## src/rtl/shift_frame_deser_if.sv

```systemverilog
`default_nettype none
// ============================================================================
// Module      : shift_frame_deser_if
// Description : Control/data/frame bundle between a serial front-end driver
//               and shift_frame_deser.
//   clr          master->slave  synchronous clear
//   en           master->slave  operation enable (0 = hold)
//   mode   [1:0] master->slave  00 hold, 01 left, 10 right, 11 load
//   din          master->slave  serial input bits (LANES wide)
//   load_data    master->slave  parallel load value
//   frame_ready  master->slave  consumer accepts the frame snapshot
//   dout         slave->master  live shift register contents
//   sout         slave->master  bits shifted out by the latest shift
//   frame_valid  slave->master  frame snapshot available
//   frame_data   slave->master  frame snapshot
//   overflow     slave->master  sticky: frame dropped while one was pending
// Revision    : 1.0 - initial release
// ============================================================================
interface shift_frame_deser_if #(
  parameter int DATA_WIDTH = 32,
  parameter int LANES      = 1
);
  logic                  clr;
  logic                  en;
  logic [1:0]            mode;
  logic [LANES-1:0]      din;
  logic [DATA_WIDTH-1:0] load_data;
  logic                  frame_ready;
  logic [DATA_WIDTH-1:0] dout;
  logic [LANES-1:0]      sout;
  logic                  frame_valid;
  logic [DATA_WIDTH-1:0] frame_data;
  logic                  overflow;

  modport master (
    output clr, en, mode, din, load_data, frame_ready,
    input  dout, sout, frame_valid, frame_data, overflow
  );

  modport slave (
    input  clr, en, mode, din, load_data, frame_ready,
    output dout, sout, frame_valid, frame_data, overflow
  );
endinterface
`default_nettype wire

```

## src/rtl/shift_frame_deser.sv

```systemverilog
`default_nettype none
// ============================================================================
// Module      : shift_frame_deser
// Description : Multi-lane shift register with left/right shift, parallel
//               load and serial shift-out. Every DATA_WIDTH/LANES shifts form
//               a frame whose post-shift value is offered on a valid/ready
//               handshake; a frame completing while the previous one is
//               still pending is dropped and flagged in a sticky overflow.
// Ports       : clk    - clock, rising edge
//               rst_n  - asynchronous active-low reset
//               bus    - shift_frame_deser_if.slave (controls, data, frame)
// Parameters  : DATA_WIDTH - register/frame width
//               LANES      - bits per shift; must divide DATA_WIDTH and
//                            DATA_WIDTH/LANES must be at least 2
//               SYNC_IN    - 1: en/mode/din/load_data registered once first
// Revision    : 1.0 - initial release
// ============================================================================
module shift_frame_deser #(
  parameter int DATA_WIDTH = 32,
  parameter int LANES      = 1,
  parameter int SYNC_IN    = 1
) (
  input  logic               clk,
  input  logic               rst_n,
  shift_frame_deser_if.slave bus
);

  localparam int c_frame = DATA_WIDTH / LANES;
  localparam int c_cnt_w = $clog2(c_frame);
  localparam logic [c_cnt_w-1:0] c_cnt_last = c_cnt_w'(c_frame - 1);

  localparam logic [1:0] c_mode_hold  = 2'b00;
  localparam logic [1:0] c_mode_left  = 2'b01;
  localparam logic [1:0] c_mode_right = 2'b10;
  localparam logic [1:0] c_mode_load  = 2'b11;

  // Effective (possibly staged) operation inputs
  logic                  w_en;
  logic [1:0]            w_mode;
  logic [LANES-1:0]      w_din;
  logic [DATA_WIDTH-1:0] w_load;

  generate
    if (SYNC_IN != 0) begin : g_sync
      logic                  en_q;
      logic [1:0]            mode_q;
      logic [LANES-1:0]      din_q;
      logic [DATA_WIDTH-1:0] load_q;

      // clr flushes the stage so an operation captured just before the
      // clear cannot leak into the freshly cleared register.
      always_ff @(posedge clk or negedge rst_n) begin
        if (!rst_n) begin
          en_q   <= 1'b0;
          mode_q <= 2'b00;
          din_q  <= '0;
          load_q <= '0;
        end else if (bus.clr) begin
          en_q   <= 1'b0;
          mode_q <= 2'b00;
          din_q  <= '0;
          load_q <= '0;
        end else begin
          en_q   <= bus.en;
          mode_q <= bus.mode;
          din_q  <= bus.din;
          load_q <= bus.load_data;
        end
      end

      assign w_en   = en_q;
      assign w_mode = mode_q;
      assign w_din  = din_q;
      assign w_load = load_q;
    end else begin : g_direct
      assign w_en   = bus.en;
      assign w_mode = bus.mode;
      assign w_din  = bus.din;
      assign w_load = bus.load_data;
    end
  endgenerate

  logic [DATA_WIDTH-1:0] dout_q, dout_d;
  logic [LANES-1:0]      sout_q, sout_d;
  logic [c_cnt_w-1:0]    cnt_q, cnt_d;
  logic                  frame_valid_q, frame_valid_d;
  logic [DATA_WIDTH-1:0] frame_data_q, frame_data_d;
  logic                  overflow_q, overflow_d;
  logic                  w_shift;
  logic                  w_frame_done;
  logic                  w_accept;

  // Shift datapath and shift counter
  always_comb begin
    dout_d  = dout_q;
    sout_d  = sout_q;
    cnt_d   = cnt_q;
    w_shift = 1'b0;
    if (w_en) begin
      case (w_mode)
        c_mode_hold: ;
        c_mode_left: begin
          dout_d  = {dout_q[DATA_WIDTH-LANES-1:0], w_din};
          sout_d  = dout_q[DATA_WIDTH-1 -: LANES];
          w_shift = 1'b1;
        end
        c_mode_right: begin
          dout_d  = {w_din, dout_q[DATA_WIDTH-1:LANES]};
          sout_d  = dout_q[LANES-1:0];
          w_shift = 1'b1;
        end
        c_mode_load: begin
          // A load restarts frame alignment but never produces a frame
          dout_d = w_load;
          cnt_d  = '0;
        end
      endcase
    end
    // Direction changes do not disturb the count; only shifts advance it
    if (w_shift) begin
      cnt_d = (cnt_q == c_cnt_last) ? '0 : cnt_q + 1'b1;
    end
    w_frame_done = w_shift && (cnt_q == c_cnt_last);
  end

  // Frame handshake
  always_comb begin
    w_accept      = frame_valid_q & bus.frame_ready;
    frame_valid_d = frame_valid_q;
    frame_data_d  = frame_data_q;
    overflow_d    = overflow_q;
    if (w_frame_done) begin
      // A slot frees up either because nothing is pending or because the
      // pending frame is taken on this very edge.
      if (!frame_valid_q || w_accept) begin
        frame_valid_d = 1'b1;
        frame_data_d  = dout_d;
      end else begin
        overflow_d = 1'b1;
      end
    end else if (w_accept) begin
      frame_valid_d = 1'b0;
    end
  end

  always_ff @(posedge clk or negedge rst_n) begin
    if (!rst_n) begin
      dout_q        <= '0;
      sout_q        <= '0;
      cnt_q         <= '0;
      frame_valid_q <= 1'b0;
      frame_data_q  <= '0;
      overflow_q    <= 1'b0;
    end else if (bus.clr) begin
      dout_q        <= '0;
      sout_q        <= '0;
      cnt_q         <= '0;
      frame_valid_q <= 1'b0;
      frame_data_q  <= '0;
      overflow_q    <= 1'b0;
    end else begin
      dout_q        <= dout_d;
      sout_q        <= sout_d;
      cnt_q         <= cnt_d;
      frame_valid_q <= frame_valid_d;
      frame_data_q  <= frame_data_d;
      overflow_q    <= overflow_d;
    end
  end

  assign bus.dout        = dout_q;
  assign bus.sout        = sout_q;
  assign bus.frame_valid = frame_valid_q;
  assign bus.frame_data  = frame_data_q;
  assign bus.overflow    = overflow_q;

endmodule
`default_nettype wire

```

## src/flat_wrapper.sv

```systemverilog
// flat-port wrapper written by rule: the top's interface ports become plain ports
module shift_frame_deser_flat 
#(
  parameter int DATA_WIDTH = 32,
  parameter int LANES      = 1,
  parameter int SYNC_IN    = 1
)
  (clk, rst_n, bus_clr, bus_en, bus_mode, bus_din, bus_load_data, bus_frame_ready, bus_dout, bus_sout, bus_frame_valid, bus_frame_data, bus_overflow);
  shift_frame_deser_if #(.DATA_WIDTH(DATA_WIDTH), .LANES(LANES)) bus_i ();
  input  logic clk;
  input  logic rst_n;
  input wire logic [$bits(bus_i.clr)-1:0] bus_clr;
  input wire logic [$bits(bus_i.en)-1:0] bus_en;
  input wire logic [$bits(bus_i.mode)-1:0] bus_mode;
  input wire logic [$bits(bus_i.din)-1:0] bus_din;
  input wire logic [$bits(bus_i.load_data)-1:0] bus_load_data;
  input wire logic [$bits(bus_i.frame_ready)-1:0] bus_frame_ready;
  output wire logic [$bits(bus_i.dout)-1:0] bus_dout;
  output wire logic [$bits(bus_i.sout)-1:0] bus_sout;
  output wire logic [$bits(bus_i.frame_valid)-1:0] bus_frame_valid;
  output wire logic [$bits(bus_i.frame_data)-1:0] bus_frame_data;
  output wire logic [$bits(bus_i.overflow)-1:0] bus_overflow;
  assign bus_i.clr = bus_clr;
  assign bus_i.en = bus_en;
  assign bus_i.mode = bus_mode;
  assign bus_i.din = bus_din;
  assign bus_i.load_data = bus_load_data;
  assign bus_i.frame_ready = bus_frame_ready;
  assign bus_dout = bus_i.dout;
  assign bus_sout = bus_i.sout;
  assign bus_frame_valid = bus_i.frame_valid;
  assign bus_frame_data = bus_i.frame_data;
  assign bus_overflow = bus_i.overflow;
  shift_frame_deser #(.DATA_WIDTH(DATA_WIDTH), .LANES(LANES), .SYNC_IN(SYNC_IN)) u_core (.clk(clk), .rst_n(rst_n), .bus(bus_i));
endmodule
```

## config.mk

```make
export PLATFORM = ihp-sg13g2
export DESIGN_NAME = shift_frame_deser_flat
export DESIGN_NICKNAME = d
export VERILOG_FILES = /design/src/rtl/shift_frame_deser_if.sv /design/src/rtl/shift_frame_deser.sv /design/src/flat_wrapper.sv
export SDC_FILE = /design/constraint.sdc
export NUM_CORES = 1
export LEC_CHECK = 0
export ABC_AREA = 1
export BUFFER_PORTS_ARGS = -buffer_cell sg13g2_buf_4
export CAP_MARGIN = 40
export CELL_PAD_IN_SITES_DETAIL_PLACEMENT = 1
export CELL_PAD_IN_SITES_GLOBAL_PLACEMENT = 1
export CORE_ASPECT_RATIO = 1.2
export CORE_MARGIN = 18
export CORE_UTILIZATION = 40
export CTS_CLUSTER_SIZE = 5
export DETAILED_ROUTE_END_ITERATION = 6
export GPL_ROUTABILITY_DRIVEN = 0
export HOLD_SLACK_MARGIN = 0.1
export PLACE_DENSITY_LB_ADDON = 0.15
export REMOVE_ABC_BUFFERS = 1
export SYNTH_ARGS = -nofsm -noshare
export SYNTH_HDL_FRONTEND = slang
export SYNTH_SLANG_ARGS = --single-unit
```

## constraint.sdc

```tcl
create_clock -name clk -period 1.1 [get_ports clk]
set_input_delay 0.165 -clock clk [delete_from_list [all_inputs] [get_ports clk]]
set_output_delay 0.165 -clock clk [all_outputs]
set_load 0.01 [all_outputs]
```

==> results by stage, run 1 <==
Floorplan:
- The area of the core is ~22000 sq um.
- The number of placement rows is between 40 and 50.
- For this design the top-level I/O count stands at 107.
- The area of the die is about 35000 sq um.
- Measured along the x axis, the die boundary spans between 150 and 200 microns.
- The floorplan die height is between 200 and 250 microns.
- The flow inserted 0 tap cells.
- The initial core utilization is 0.4050.

Finish:
- In the final layout, flip-flops and latches occupy 5298 sq um.
- Leaving out fill and tap cells, the most frequent cell in the layout is nand2_1.
- Counting the fill cells in the layout gives about 1400.
- The area used by multi-input combinational logic is about 3300 sq um.
- The finished cells cover between 10000 and 15000 sq um.
- Relative to the synthesized area, the layout overhead comes to 43.03%.
- The repair_antennas step left the layout with diodes totalling 0.
- The library cells used most frequently in the layout, excluding fill and tap cells, are 203 x nand2_1, 113 x buf_4, 104 x dfrbpq_1.
- The net total in the final layout is ~810.
- The share of cells above drive strength 1 is 0.3233.

Route:
- The wire length on Metal4 is 144 microns.
- The number of detailed-routing iterations run before antenna repair is 4.
- Signal routing reaches up to Metal5.
- Detailed routing inserted a total of 4192 vias.
- For this block, the routed nets add up to between 20000 and 25000 microns of wire.
- The per-cell routed wire length is approximately 28 microns.
- The detail route stage leaves a number of antenna-violating nets equal to 0.
- In the routed layout, each cell is associated on average with a via count of ~5.5.
- The first routing iteration left 190 violations.
- The detailed router put a total of about 13000 microns of wire on Metal2.
- The routed length on Metal3 is slightly below 9000 microns.
- The count of unresolved DRC violations after routing is 0.

Logic synthesis:
- For this run, the number of Yosys warnings is 1.
- The part of the Yosys area used for sequential elements is 0.5896.
- In this run the mean area of a mapped cell was between 15 and 20 sq um.
- In this run the cell area of the synthesized design comes to roughly 9000 sq um.
- Of the post-synthesis cell area, the dominant cell type holds 0.5896.
- Counting flops and latches in the post-synthesis netlist gives approximately 110.
- The number of standard cells after synthesis is ~550.
- In this run, distinct cell masters in the synthesized netlist total 18.
- The biggest area contributor in the post-synthesis netlist is dfrbpq_1.
- Sorting the synthesized cells by area gives the leading types as dfrbpq_1 59%, nand2_1 17%, nand2_2 7.4%.

Place:
- The worst-case setup slack after placement is -0.07216 ns.
- The instance area at placement is around 11000 sq um.
- Buffers placed on the I/O ports in this run total between 100 and 150.
- After legalization and detailed placement, the total HPWL measured roughly 16000 microns.

Run:
- The tool flagged a number of max-cap violations equal to 0.

Worst setup path:
- The kind of start point of the critical path is a flop.
- The required time of the critical path is approximately 1.3 ns.
- The kind of critical path is flop to flop.
- Data on the critical path arrives at its endpoint at 1.29 ns.
- The largest individual stage delay along the critical path comes from the cell dfrbpq_2.
- The category of the worst setup path capture point is a flop.
- Across all register-to-register paths, the minimum setup slack is -0.006 ns.
- The maximum fanout encountered on the critical timing path is 4.
- The longest individual stage delay on the worst path is 0.20 ns.
- The critical path goes through o21ai_1 > buf_1 > nor2_2 > nand3_1 > buf_4 > nand2_2 > buf_8 > buf_16 > nand2_2 > nand2_2.
- In this design, the critical path's most frequently occurring cell is nand2_2.

STA:
- The number of max-fanout violations in the final report was 1.
- The hold violation total from the final report was 0.
- In the finished design, the share of the clock period the worst path needs comes to 1.006.
- The maximum frequency from static timing analysis is roughly 900 MHz.
- Measured against its own limit, the worst slew margin works out to 0.9070.
- The measured slew at the worst slew-check pin is 0.2332 ns.
- The post-layout worst setup margin is -0.006089 ns.
- The smallest hold slack is ~0.16 ns.
- Setup repair after global routing could not meet its margin everywhere.
- Setup violations remaining at the end of the flow were counted as 3.
- The largest clock skew in the final design is about 0.0044 ns.
- The smallest clock period supported by the final layout is computed as approximately 1.1 ns.
- The final number of max-transition violations is 0.

Global route:
- In the global route stage, overall resource usage came out at 0.08745.
- Entering global routing, the biggest net connects 17 pins.
- The remaining global-route overflow is 0.
- The number of global-route vias before repair is 4513.
- The number of antenna violations at the first check in global routing is 0.
- The global-route wire length before repair is about 33000 microns.

Power:
- Across the VDD grid, the largest voltage drop is between 30 and 40 mV.
- The cell area power density is about 720 nW/um^2.
- In this run the static leakage power is 626.9 nW.

Outcome:
- The checks that failed: fanout limit, setup timing.
- The run finished, with violations left.

Clocking:
- The maximum count of clock buffers along a single path is 2.
- The number of clock buffers inserted by TritonCTS is 17.
- The root buffer selected by CTS is buf_8.
- Clock latency on the worst-skew pair, taken at its later pin, is 0.30 ns.
- In this run the number of H-tree levels came out at 4.
- The clock slew seen by the registers of the worst setup and hold paths is 0.03 ns.
- The clock sink count is about 110.
- TritonCTS built the clock tree.

Min path:
- The class of the tightest hold or removal check is input port to asynchronous set/reset pin.
==> state kept, by name, indices dropped and copies added, names as in the netlist, 2 cells and up <==
name                   cells
u_core.bus.dout           32
u_core.bus.frame_data     32
u_core.cnt_q               5
u_core.g_sync.load_q      32
u_core.g_sync.mode_q       2
==> cell families after synthesis <==
group / Yosys count / synth area share
AND/OR/NAND/NOR: 385 / 0.3597
flip-flops: 108 / 0.5896
buffers and inverters: 42 / 0.04064
AO/OA/AOI/OAI: 10 / 0.01011
==> synthesized netlist by cell type <==
cell,instances
buf_4,1
buf_1,17
buf_8,3
nand2b_1,2
nor2_2,1
inv_1,10
inv_4,1
nand2_1,207
nand3_1,69
nor3_2,1
nand2_2,61
nor2_1,5
buf_2,10
o21ai_1,8
and2_1,1
nor2b_1,38
dfrbpq_1,108
a21oi_1,2
==> critical path, delay by kind of cell (launching register included) <==
kind                   cells  cell delay (ns)
buffers and inverters      4             0.41
and+or+nand+nor            5             0.26
DFF                        1             0.20
AOI/OAI and AO/OA          1             0.13
==> through the flow <==
stage	TNS, ns	total power [mW]	cells	util
after floorplan	-38.24	5.567	514	-
after global placement	-0.004701	5.885	703	0.5023
after detailed placement	-1.267	5.893	704	0.5026
after CTS	0	9.307	765	0.5726
after global routing	-1.993	9.511	767	0.5793
final	-0.01429	9.286	767	0.5793
==> path summary, 6_finish.rpt <==
kind | start | endpoint | cells after the start
max | u_core.g_sync.mode_q[1] | u_core.bus.frame_data[25] | 10
min | rst_n | u_core.g_sync.load_q[21] | 2
max reg2reg | u_core.g_sync.mode_q[1] | u_core.bus.frame_data[25] | 10
min reg2reg | u_core.cnt_q[4] | u_core.cnt_q[4] | 2
max in group asynchronous | rst_n | u_core.bus.frame_data[20] | 4
min in group clk | bus_clr | u_core.bus.frame_data[29] | 4
==> routing by layer <==
layer	up-vias	global-route usage
Metal1	2250	-
Metal5	-	0
Metal4	2	0
Metal3	37	0.1261
Metal2	1903	0.2350
==> layout make-up <==
class	instances	share of cell area
clock buffers	17	0.05838
clock inverters	4	0.001696
inverters	11	0.005230
multi-input cells	395	0.2604
flip-flops and latches	108	0.4128
repair buffers	232	0.2615
==> report_power, final <==
| part | internal, mW | switching [mW] |
|---|---|---|
| registers | 5.39 | 0.0235 |
| logic | 0.307 | 0.240 |
| clock network | 2.19 | 1.13 |
| total | 7.89 | 1.40 |
==> what timing repair did <==
action | CTS | global route
endpoints found under the setup margin | 35 | 52
hold buffers | 36 | 0
endpoints found under the hold margin | 36 | 0
gates resized for setup | 22 | 20
pin swaps | 5 | 4
setup buffers | 4 | 2
No activity file was read; power rests on OpenSTA's default activity.
==> inputs of run 2 (changes only) <==
==> constraint.sdc (replaced) <==
create_clock -name clk -period 1.3 [get_ports clk]
set_input_delay 0.195 -clock clk [delete_from_list [all_inputs] [get_ports clk]]
set_output_delay 0.195 -clock clk [all_outputs]
set_load 0.01 [all_outputs]
==> run 2 against run 1 <==
The run ends with fanout limit unresolved; via count down 0.29%; sequential cell count unchanged; combinational power down 27%; routed wire length down 3.2%; clock-buffer cell count unchanged; worst hold slack worse by 0.0088 ns; global-route usage down 0.29 points; critical path depth down 3; cell area down 4.3%.
==> results by stage, run 2 (synthesis gave the netlist of run 1 again) <==
Route:
- The number of detailed-routing iterations run before antenna repair is 4 (unchanged).
- The count of unresolved DRC violations after routing was 0 (unchanged).
- The antenna violation net count after detailed routing is 0 (unchanged).
- The via count came to 4180 (-0.29%).
- The via density per instance is 5.566 (+1.8%).
- The per-cell routed wire length is 27.98 microns (-1.2%).
- The Metal2 routed wirelength after detailed routing is 11970 microns (-6.8%).
- The violation count after the first detailed-route iteration came to 202 (+6.3%).
- The top routing layer in use is Metal5.
- The routed length on Metal3 is 8859 microns (+1.7%).
- The final wirelength came to 21010 microns (-3.2%).
- The wire length on Metal4 is 174 microns (+21%).

Worst setup path:
- The required time of the critical path is 1.49 ns (+0.21 ns).
- By startpoint and endpoint, the worst setup path is classified as flop to flop.
- STA classifies the critical path endpoint as a flop.
- The arrival time reported for the critical path endpoint came to 1.39 ns (+0.10 ns).
- The maximum fanout encountered on the critical timing path is 8 (+4).
- The kind of start point of the critical path is a flop.

Finish:
- The fill cell instance count of the final layout is 1437 (+2.9%).
- The net total in the final layout is 789 (-2.0%).
- The post-route non-filler standard cell count is 751 (-2.1%).
- The area growth from synthesis to layout is 36.82%.
- The count of antenna diodes in the layout was 0 (unchanged).
- In the layout the commonest cells are 207 x nand2_1, 110 x buf_4, 108 x dfrbpq_1.
- The share of cells above drive strength 1 is 0.2863 (-0.03705).
- The final instance area is 12280 sq um (-4.3%).
- The leading cell type in the layout, fill and taps excluded is nand2_1.

Global route:
- The global-route wire length before repair was 32540 microns (-2.2%).
- The number of antenna violations at the first check in global routing was 0 (unchanged).
- The largest net degree at the start of global routing is 17 (unchanged).
- The number of global-route vias before repair is 4588 (+1.7%).
- The remaining global-route overflow is 0 (unchanged).
- The aggregate global-route resource usage was 0.08460 (-0.002853).

STA:
- The worst slew margin relative to its limit came to 0.9083 (+0.001329).
- The measured slew at the worst slew-check pin was 0.2299 ns (-0.003332 ns).
- Setup repair after global routing left no endpoint under its margin.
- The number of max-fanout violations in the final report was 1 (unchanged).
- The hold violation total from the final report came to 0 (unchanged).
- The setup violation total in the final timing report is 0 (-3).
- The largest clock skew in the final design came to 0.009529 ns (+0.005083 ns).
- The final number of max-transition violations is 0 (unchanged).
- The part of the cycle the worst path needs came to 0.9237 (-0.08186).
- The maximum frequency from static timing analysis is 832.8 MHz (-7.9%).
- The post-layout minimum cycle time is 1.201 ns (+0.09468 ns).
- The final sum of negative setup slack came to 0 ns (+0.01429 ns).

Clocking:
- The TritonCTS clock tree is done.
- The clock slew seen by the registers of the worst setup and hold paths is 0.03 ns (about the same).
- The latest clock arrival within the worst-skew pair came to 0.30 ns (about the same).
- The clock sink count is 108 (unchanged).
- The number of clock buffers inserted by TritonCTS was 17 (unchanged).
- The depth of the CTS H-tree is 4 (unchanged).
- The maximum count of clock buffers along a single path came to 2 (unchanged).
- The root buffer selected by CTS is buf_8.

Floorplan:
- The area of the die is 34560 sq um (unchanged).
- The die width came to 172.7 microns (unchanged).
- The number of placement rows is 43 (unchanged).
- The area of the core came to 22160 sq um (unchanged).
- The total number of tap cells was 0 (unchanged).
- The initial core utilization came to 0.4050 (unchanged).
- The I/O pin count is 107 (unchanged).
- The floorplan die height is 200.1 microns (unchanged).

Place:
- The placed instance count is 689 (-2.1%).
- The detailed placement HPWL is 16340 microns (-0.66%).
- The port buffer count is 106 (unchanged).
- The instance area at placement came to 10840 sq um (-2.7%).

Power:
- The overall power consumption is 7.794 mW (-16%).
- The static leakage power was 650.0 nW (+3.7%).
- The cell area power density is 634.8 nW/um^2 (-12%).
- The highest ir drop seen on vdd is 12.58 mV (-66%).

Outcome:
- The checks that failed: fanout limit.
- The flow ran to the end, but the final reports show violations.

Run:
- The max-capacitance violation count was 0 (unchanged).

Min path:
- The class of the tightest hold or removal check is input port to flop.
[run 2: cell type report]
cell class	count	area [sq um]	share of cell area
Timing Repair Buffer	216	2830	0.2305
Sequential cell	108	5291	0.4309
Multi-Input combinational cell	395	3320	0.2704
Clock buffer	17	749.3	0.06103
Inverter	11	65.32	0.005320
Clock inverter	4	21.77	0.001773
[run 2: report_power, final]
| group | switching (mW) | internal, mW |
|---|---|---|
| sequential | 0.0188 | 4.56 |
| combinational | 0.193 | 0.209 |
| clock | 0.957 | 1.85 |
| total | 1.17 | 6.62 |
[run 2: worst paths after layout]
path / end / slack [ns] / from / depth (start not counted)
min in group asynchronous: u_core.bus.dout[23] / 0.47 / rst_n / 2
worst max-delay path: u_core.bus.frame_data[25] / 0.1 / u_core.cnt_q[1] / 7
worst min register to register: u_core.bus.overflow / 0.31 / u_core.bus.overflow / 2
worst max register to register: u_core.bus.frame_data[25] / 0.1 / u_core.cnt_q[1] / 7
max in group asynchronous: u_core.bus.frame_data[11] / 0.36 / rst_n / 4
worst min-delay path: u_core.bus.frame_valid / 0.15 / bus_frame_ready / 3
[run 2: what timing repair did]
| item | CTS | global route |
|---|---|---|
| hold endpoints to repair | 38 | 0 |
| setup buffers | 0 | 4 |
| setup endpoints to repair | 0 | 27 |
| resized for setup | 0 | 7 |
| hold buffers | 37 | 0 |
[run 2: per-layer routing]
layer | vias to the layer above | track usage
Metal1 | 2204 | -
Metal2 | 1942 | 0.2197
Metal3 | 32 | 0.1277
Metal4 | 2 | 0.0005196
Metal5 | - | 0
[run 2: through the flow]
stage / hold WS [ns] / worst slack [ns] / utilization
detailed placement: 0.2900 / 0.02339 / 0.4893
CTS: 0.1352 / 0.006068 / 0.5513
global route: 0.1594 / 0.002172 / 0.5541
floorplan: 0.2478 / -0.8470 / -
finish: 0.1483 / 0.09923 / 0.5541
global placement: 0.2836 / 0.09161 / 0.4893
[run 2: worst max-delay path, stage by stage, from the launching register on]
cell and delay, ns:
dfrbpq_1 0.20, nand3_1 0.13, nor3_2 0.13, nand3_1 0.14, buf_2 0.17, buf_1 0.16
nand3_1 0.08, nand2_2 0.07
==> inputs of run 3 (changes only) <==
--- a/config.mk
+++ b/config.mk
@@ -7,7 +7,7 @@
 export LEC_CHECK = 0
 export ABC_AREA = 1
 export BUFFER_PORTS_ARGS = -buffer_cell sg13g2_buf_4
-export CAP_MARGIN = 40
+export CAP_MARGIN = 10
 export CELL_PAD_IN_SITES_DETAIL_PLACEMENT = 1
 export CELL_PAD_IN_SITES_GLOBAL_PLACEMENT = 1
 export CORE_ASPECT_RATIO = 1.2
@@ -17,7 +17,7 @@
 export DETAILED_ROUTE_END_ITERATION = 6
 export GPL_ROUTABILITY_DRIVEN = 0
 export HOLD_SLACK_MARGIN = 0.1
-export PLACE_DENSITY_LB_ADDON = 0.15
+export PLACE_DENSITY_LB_ADDON = 0.1
 export REMOVE_ABC_BUFFERS = 1
 export SYNTH_ARGS = -nofsm -noshare
 export SYNTH_HDL_FRONTEND = slang
==> run 3 against run 2 <==
The flow still finishes with violations (fanout limit); sequential share of layout area up 0.40 points; core utilization shrank 0.52 points; worst hold slack gained 0.0093 ns; total power fell by 0.37%; critical endpoint is now u_core.bus.frame_data[6]; largest cell class unchanged.
==> results by stage, run 3 (synthesis gave the netlist of run 1 again) <==
Finish:
- The count of antenna diodes in the layout came to 0 (unchanged).
- From synthesis to final layout, the design area changed by 35.54%.
- The final design utilization is 0.5490 (-0.005159).
- The net total in the final layout is 786 (-0.38%).
- The share of cells above drive strength 1 was 0.2807 (-0.005536).
- The sequential cell area in the final layout is 5291 sq um (unchanged).
- In the layout the commonest cells are 207 x nand2_1, 108 x buf_4, 108 x dfrbpq_1.
- The fill cell instance count of the final layout is 1448 (+0.77%).
- The leading cell type in the layout, fill and taps excluded is nand2_1.
- The area used by multi-input combinational logic is 3319 sq um (about the same).

Global route:
- The global routing Metal4 resource utilization is 0 (-0.0005196).
- The Metal3 usage in global routing is 0.1286 (+0.0009258).
- The remaining global-route overflow is 0 (unchanged).
- The Metal2 usage is 0.2168 (-0.002858).
- The aggregate global-route resource usage is 0.08411 (-0.0004898).
- The busiest layer in global routing is Metal2.
- The number of global-route vias before repair is 4520 (-1.5%).
- The number of antenna violations at the first check in global routing is 0 (unchanged).
- The largest net degree at the start of global routing is 17 (unchanged).
- The global-route wire length before repair is 32330 microns (-0.66%).

STA:
- The worst slew margin relative to its limit is 0.9037 (-0.004658).
- The hold violation total from the final report is 0 (unchanged).
- The post-layout minimum cycle time is 1.163 ns (-0.03782 ns).
- The number of max-fanout violations in the final report was 1 (unchanged).
- The part of the cycle the worst path needs is 0.8946 (-0.02909).
- The largest clock skew in the final design came to 0.008382 ns (-0.001148 ns).
- The maximum frequency from static timing analysis is 859.9 MHz (+3.3%).
- The final sum of negative setup slack is 0 ns (unchanged).
- The measured slew at the worst slew-check pin is 0.2415 ns (+0.01168 ns).
- The setup violation total in the final timing report came to 0 (unchanged).
- The final number of max-transition violations is 0 (unchanged).

Worst setup path:
- The arrival time reported for the critical path endpoint is 1.34 ns (-0.05 ns).
- Walking the worst path, the cells encountered are nand3_1 > nor3_2 > nand3_1 > buf_4 > buf_1 > nand3_1 > nand2_2.
- The standard cell with the maximum stage delay on the critical path is dfrbpq_1.
- The kind of critical path is flop to flop.
- The maximum fanout encountered on the critical timing path is 8 (unchanged).
- The count of buffering cells on the critical path with inverters included is 2 (unchanged).
- STA classifies the critical path endpoint as a flop.
- The required time of the critical path is 1.48 ns (about the same).
- In this design, the largest share of critical-path delay is due to simple AND/OR/NAND/NOR gates.
- The longest individual stage delay on the worst path was 0.19 ns (about the same).
- The most used cell along the critical path is nand3_1.
- STA classifies the critical path startpoint as a flop.

Outcome:
- The final reports fail on fanout limit.
- The run finished, with violations left.

Floorplan:
- The number of placement rows was 43 (unchanged).
- The area of the die was 34560 sq um (unchanged).
- The area of the core is 22160 sq um (unchanged).
- The floorplan die height is 200.1 microns (unchanged).
- The I/O pin count is 107 (unchanged).
- The die width is 172.7 microns (unchanged).
- The total number of tap cells came to 0 (unchanged).
- The initial core utilization is 0.4050 (unchanged).

Power:
- The share of total power in the clock network is 0.360 (about the same).
- The cell area power density is 638.3 nW/um^2 (+0.57%).
- The sequential share of power is 0.590 (+0.002).
- The total internal power is 6.608 mW (-0.25%).
- The highest ir drop seen on vdd is 16.36 mV (+30%).
- The switching power as a share of total power is 0.1489 (-0.001035).
- The static leakage power came to 654.2 nW (+0.64%).
- The part of the power in combinational logic is 0.049 (-0.003).
- The overall power consumption is 7.765 mW (-0.37%).
- The net switching power is 1.156 mW (-1.1%).

Route:
- The violation count after the first detailed-route iteration is 194 (-4.0%).
- The count of unresolved DRC violations after routing is 0 (unchanged).
- The final wirelength is 20810 microns (-0.99%).
- The via count was 4080 (-2.4%).
- The number of detailed-routing iterations run before antenna repair is 4 (unchanged).
- The per-cell routed wire length is 27.81 microns (-0.59%).
- The antenna violation net count after detailed routing is 0 (unchanged).
- The via density per instance was 5.455 (-2.0%).

Clocking:
- The number of clock buffers inserted by TritonCTS is 17 (unchanged).
- The clock slew seen by the registers of the worst setup and hold paths is 0.03 ns (about the same).
- The depth of the CTS H-tree was 4 (unchanged).
- The latest clock arrival within the worst-skew pair was 0.30 ns (about the same).
- The cell sitting at the root of the clock tree is a buf_8.
- The TritonCTS clock tree is done.
- The clock sink count is 108 (unchanged).
- The buffers inserted during post-CTS setup optimization was 0 (unchanged).
- The maximum count of clock buffers along a single path is 2 (unchanged).

Place:
- The port buffer count was 106 (unchanged).
- The detailed placement HPWL is 16190 microns (-0.90%).

Min path:
- The class of the tightest hold or removal check is input port to flop.

Run:
- The max-capacitance violation count was 0 (unchanged).
[run 3: cell types whose count changed in the layout (fill, tap and decap cells not counted), sizes merged]
cell / before / now
buf: 196 / 193
[run 3: metal layers]
| layer | up-vias | wire length (microns) |
|---|---|---|
| Metal4 | 0 | 102 |
| Metal3 | 21 | 8876 |
| Metal5 | - | 0 |
| Metal1 | 2200 | - |
| Metal2 | 1859 | 11830 |
[run 3: final timing paths]
kind / endpoint / slack (ns) / from / cells past startpoint
hold / removal: u_core.bus.frame_valid / 0.16 / bus_frame_ready / 3
max in group asynchronous: u_core.bus.frame_data[8] / 0.36 / rst_n / 4
setup / recovery: u_core.bus.frame_data[6] / 0.14 / u_core.cnt_q[1] / 7
setup reg to reg: u_core.bus.frame_data[6] / 0.14 / u_core.cnt_q[1] / 7
hold reg to reg: u_core.bus.overflow / 0.30 / u_core.bus.overflow / 2
min in group asynchronous: u_core.bus.frame_data[4] / 0.49 / rst_n / 2
[run 3: power by group through the flow]
stage,Clock [mW],Sequential (mW),Combinational [mW]
CTS,2.84,4.58,0.385
finish,2.80,4.58,0.384
floorplan,0,4.62,0.0902
global route,2.95,4.58,0.420
detailed placement,0,4.62,0.315
global placement,0,4.62,0.309
[run 3: worst register-to-register path, stage delays in order, from the launching register on]
cell and delay (ns):
dfrbpq_1 0.19, nand3_1 0.12, nor3_2 0.13, nand3_1 0.16
buf_4 0.15, buf_1 0.16, nand3_1 0.08, nand2_2 0.05
[run 3: final cells by class]
| type | count | share of cell area |
|---|---|---|
| clock buffer | 17 | 0.06161 |
| clock inverter | 4 | 0.001790 |
| inverter | 11 | 0.005370 |
| multi-input combinational | 395 | 0.2728 |
| sequential | 108 | 0.4350 |
| timing repair buffer | 213 | 0.2234 |
[run 3: timing repair]
| action | 4_1_cts | 5_1_grt |
|---|---|---|
| gates resized for setup | 0 | 10 |
| endpoints found under the setup margin | 0 | 42 |
| hold endpoints to repair | 36 | 1 |
| hold buffers | 36 | 1 |
[run 3: through the flow]
stage               area [sq um]  cells  worst slack, ns  hold WS, ns
global placement           10770    690          0.08804       0.2822
finish                     12160    748           0.1370       0.1576
CTS                        12130    747         0.002478       0.1029
detailed placement         10770    690          0.04768       0.2934
floorplan                   8675    514          -0.8470       0.2478
global route               12160    748         -0.02676       0.1451
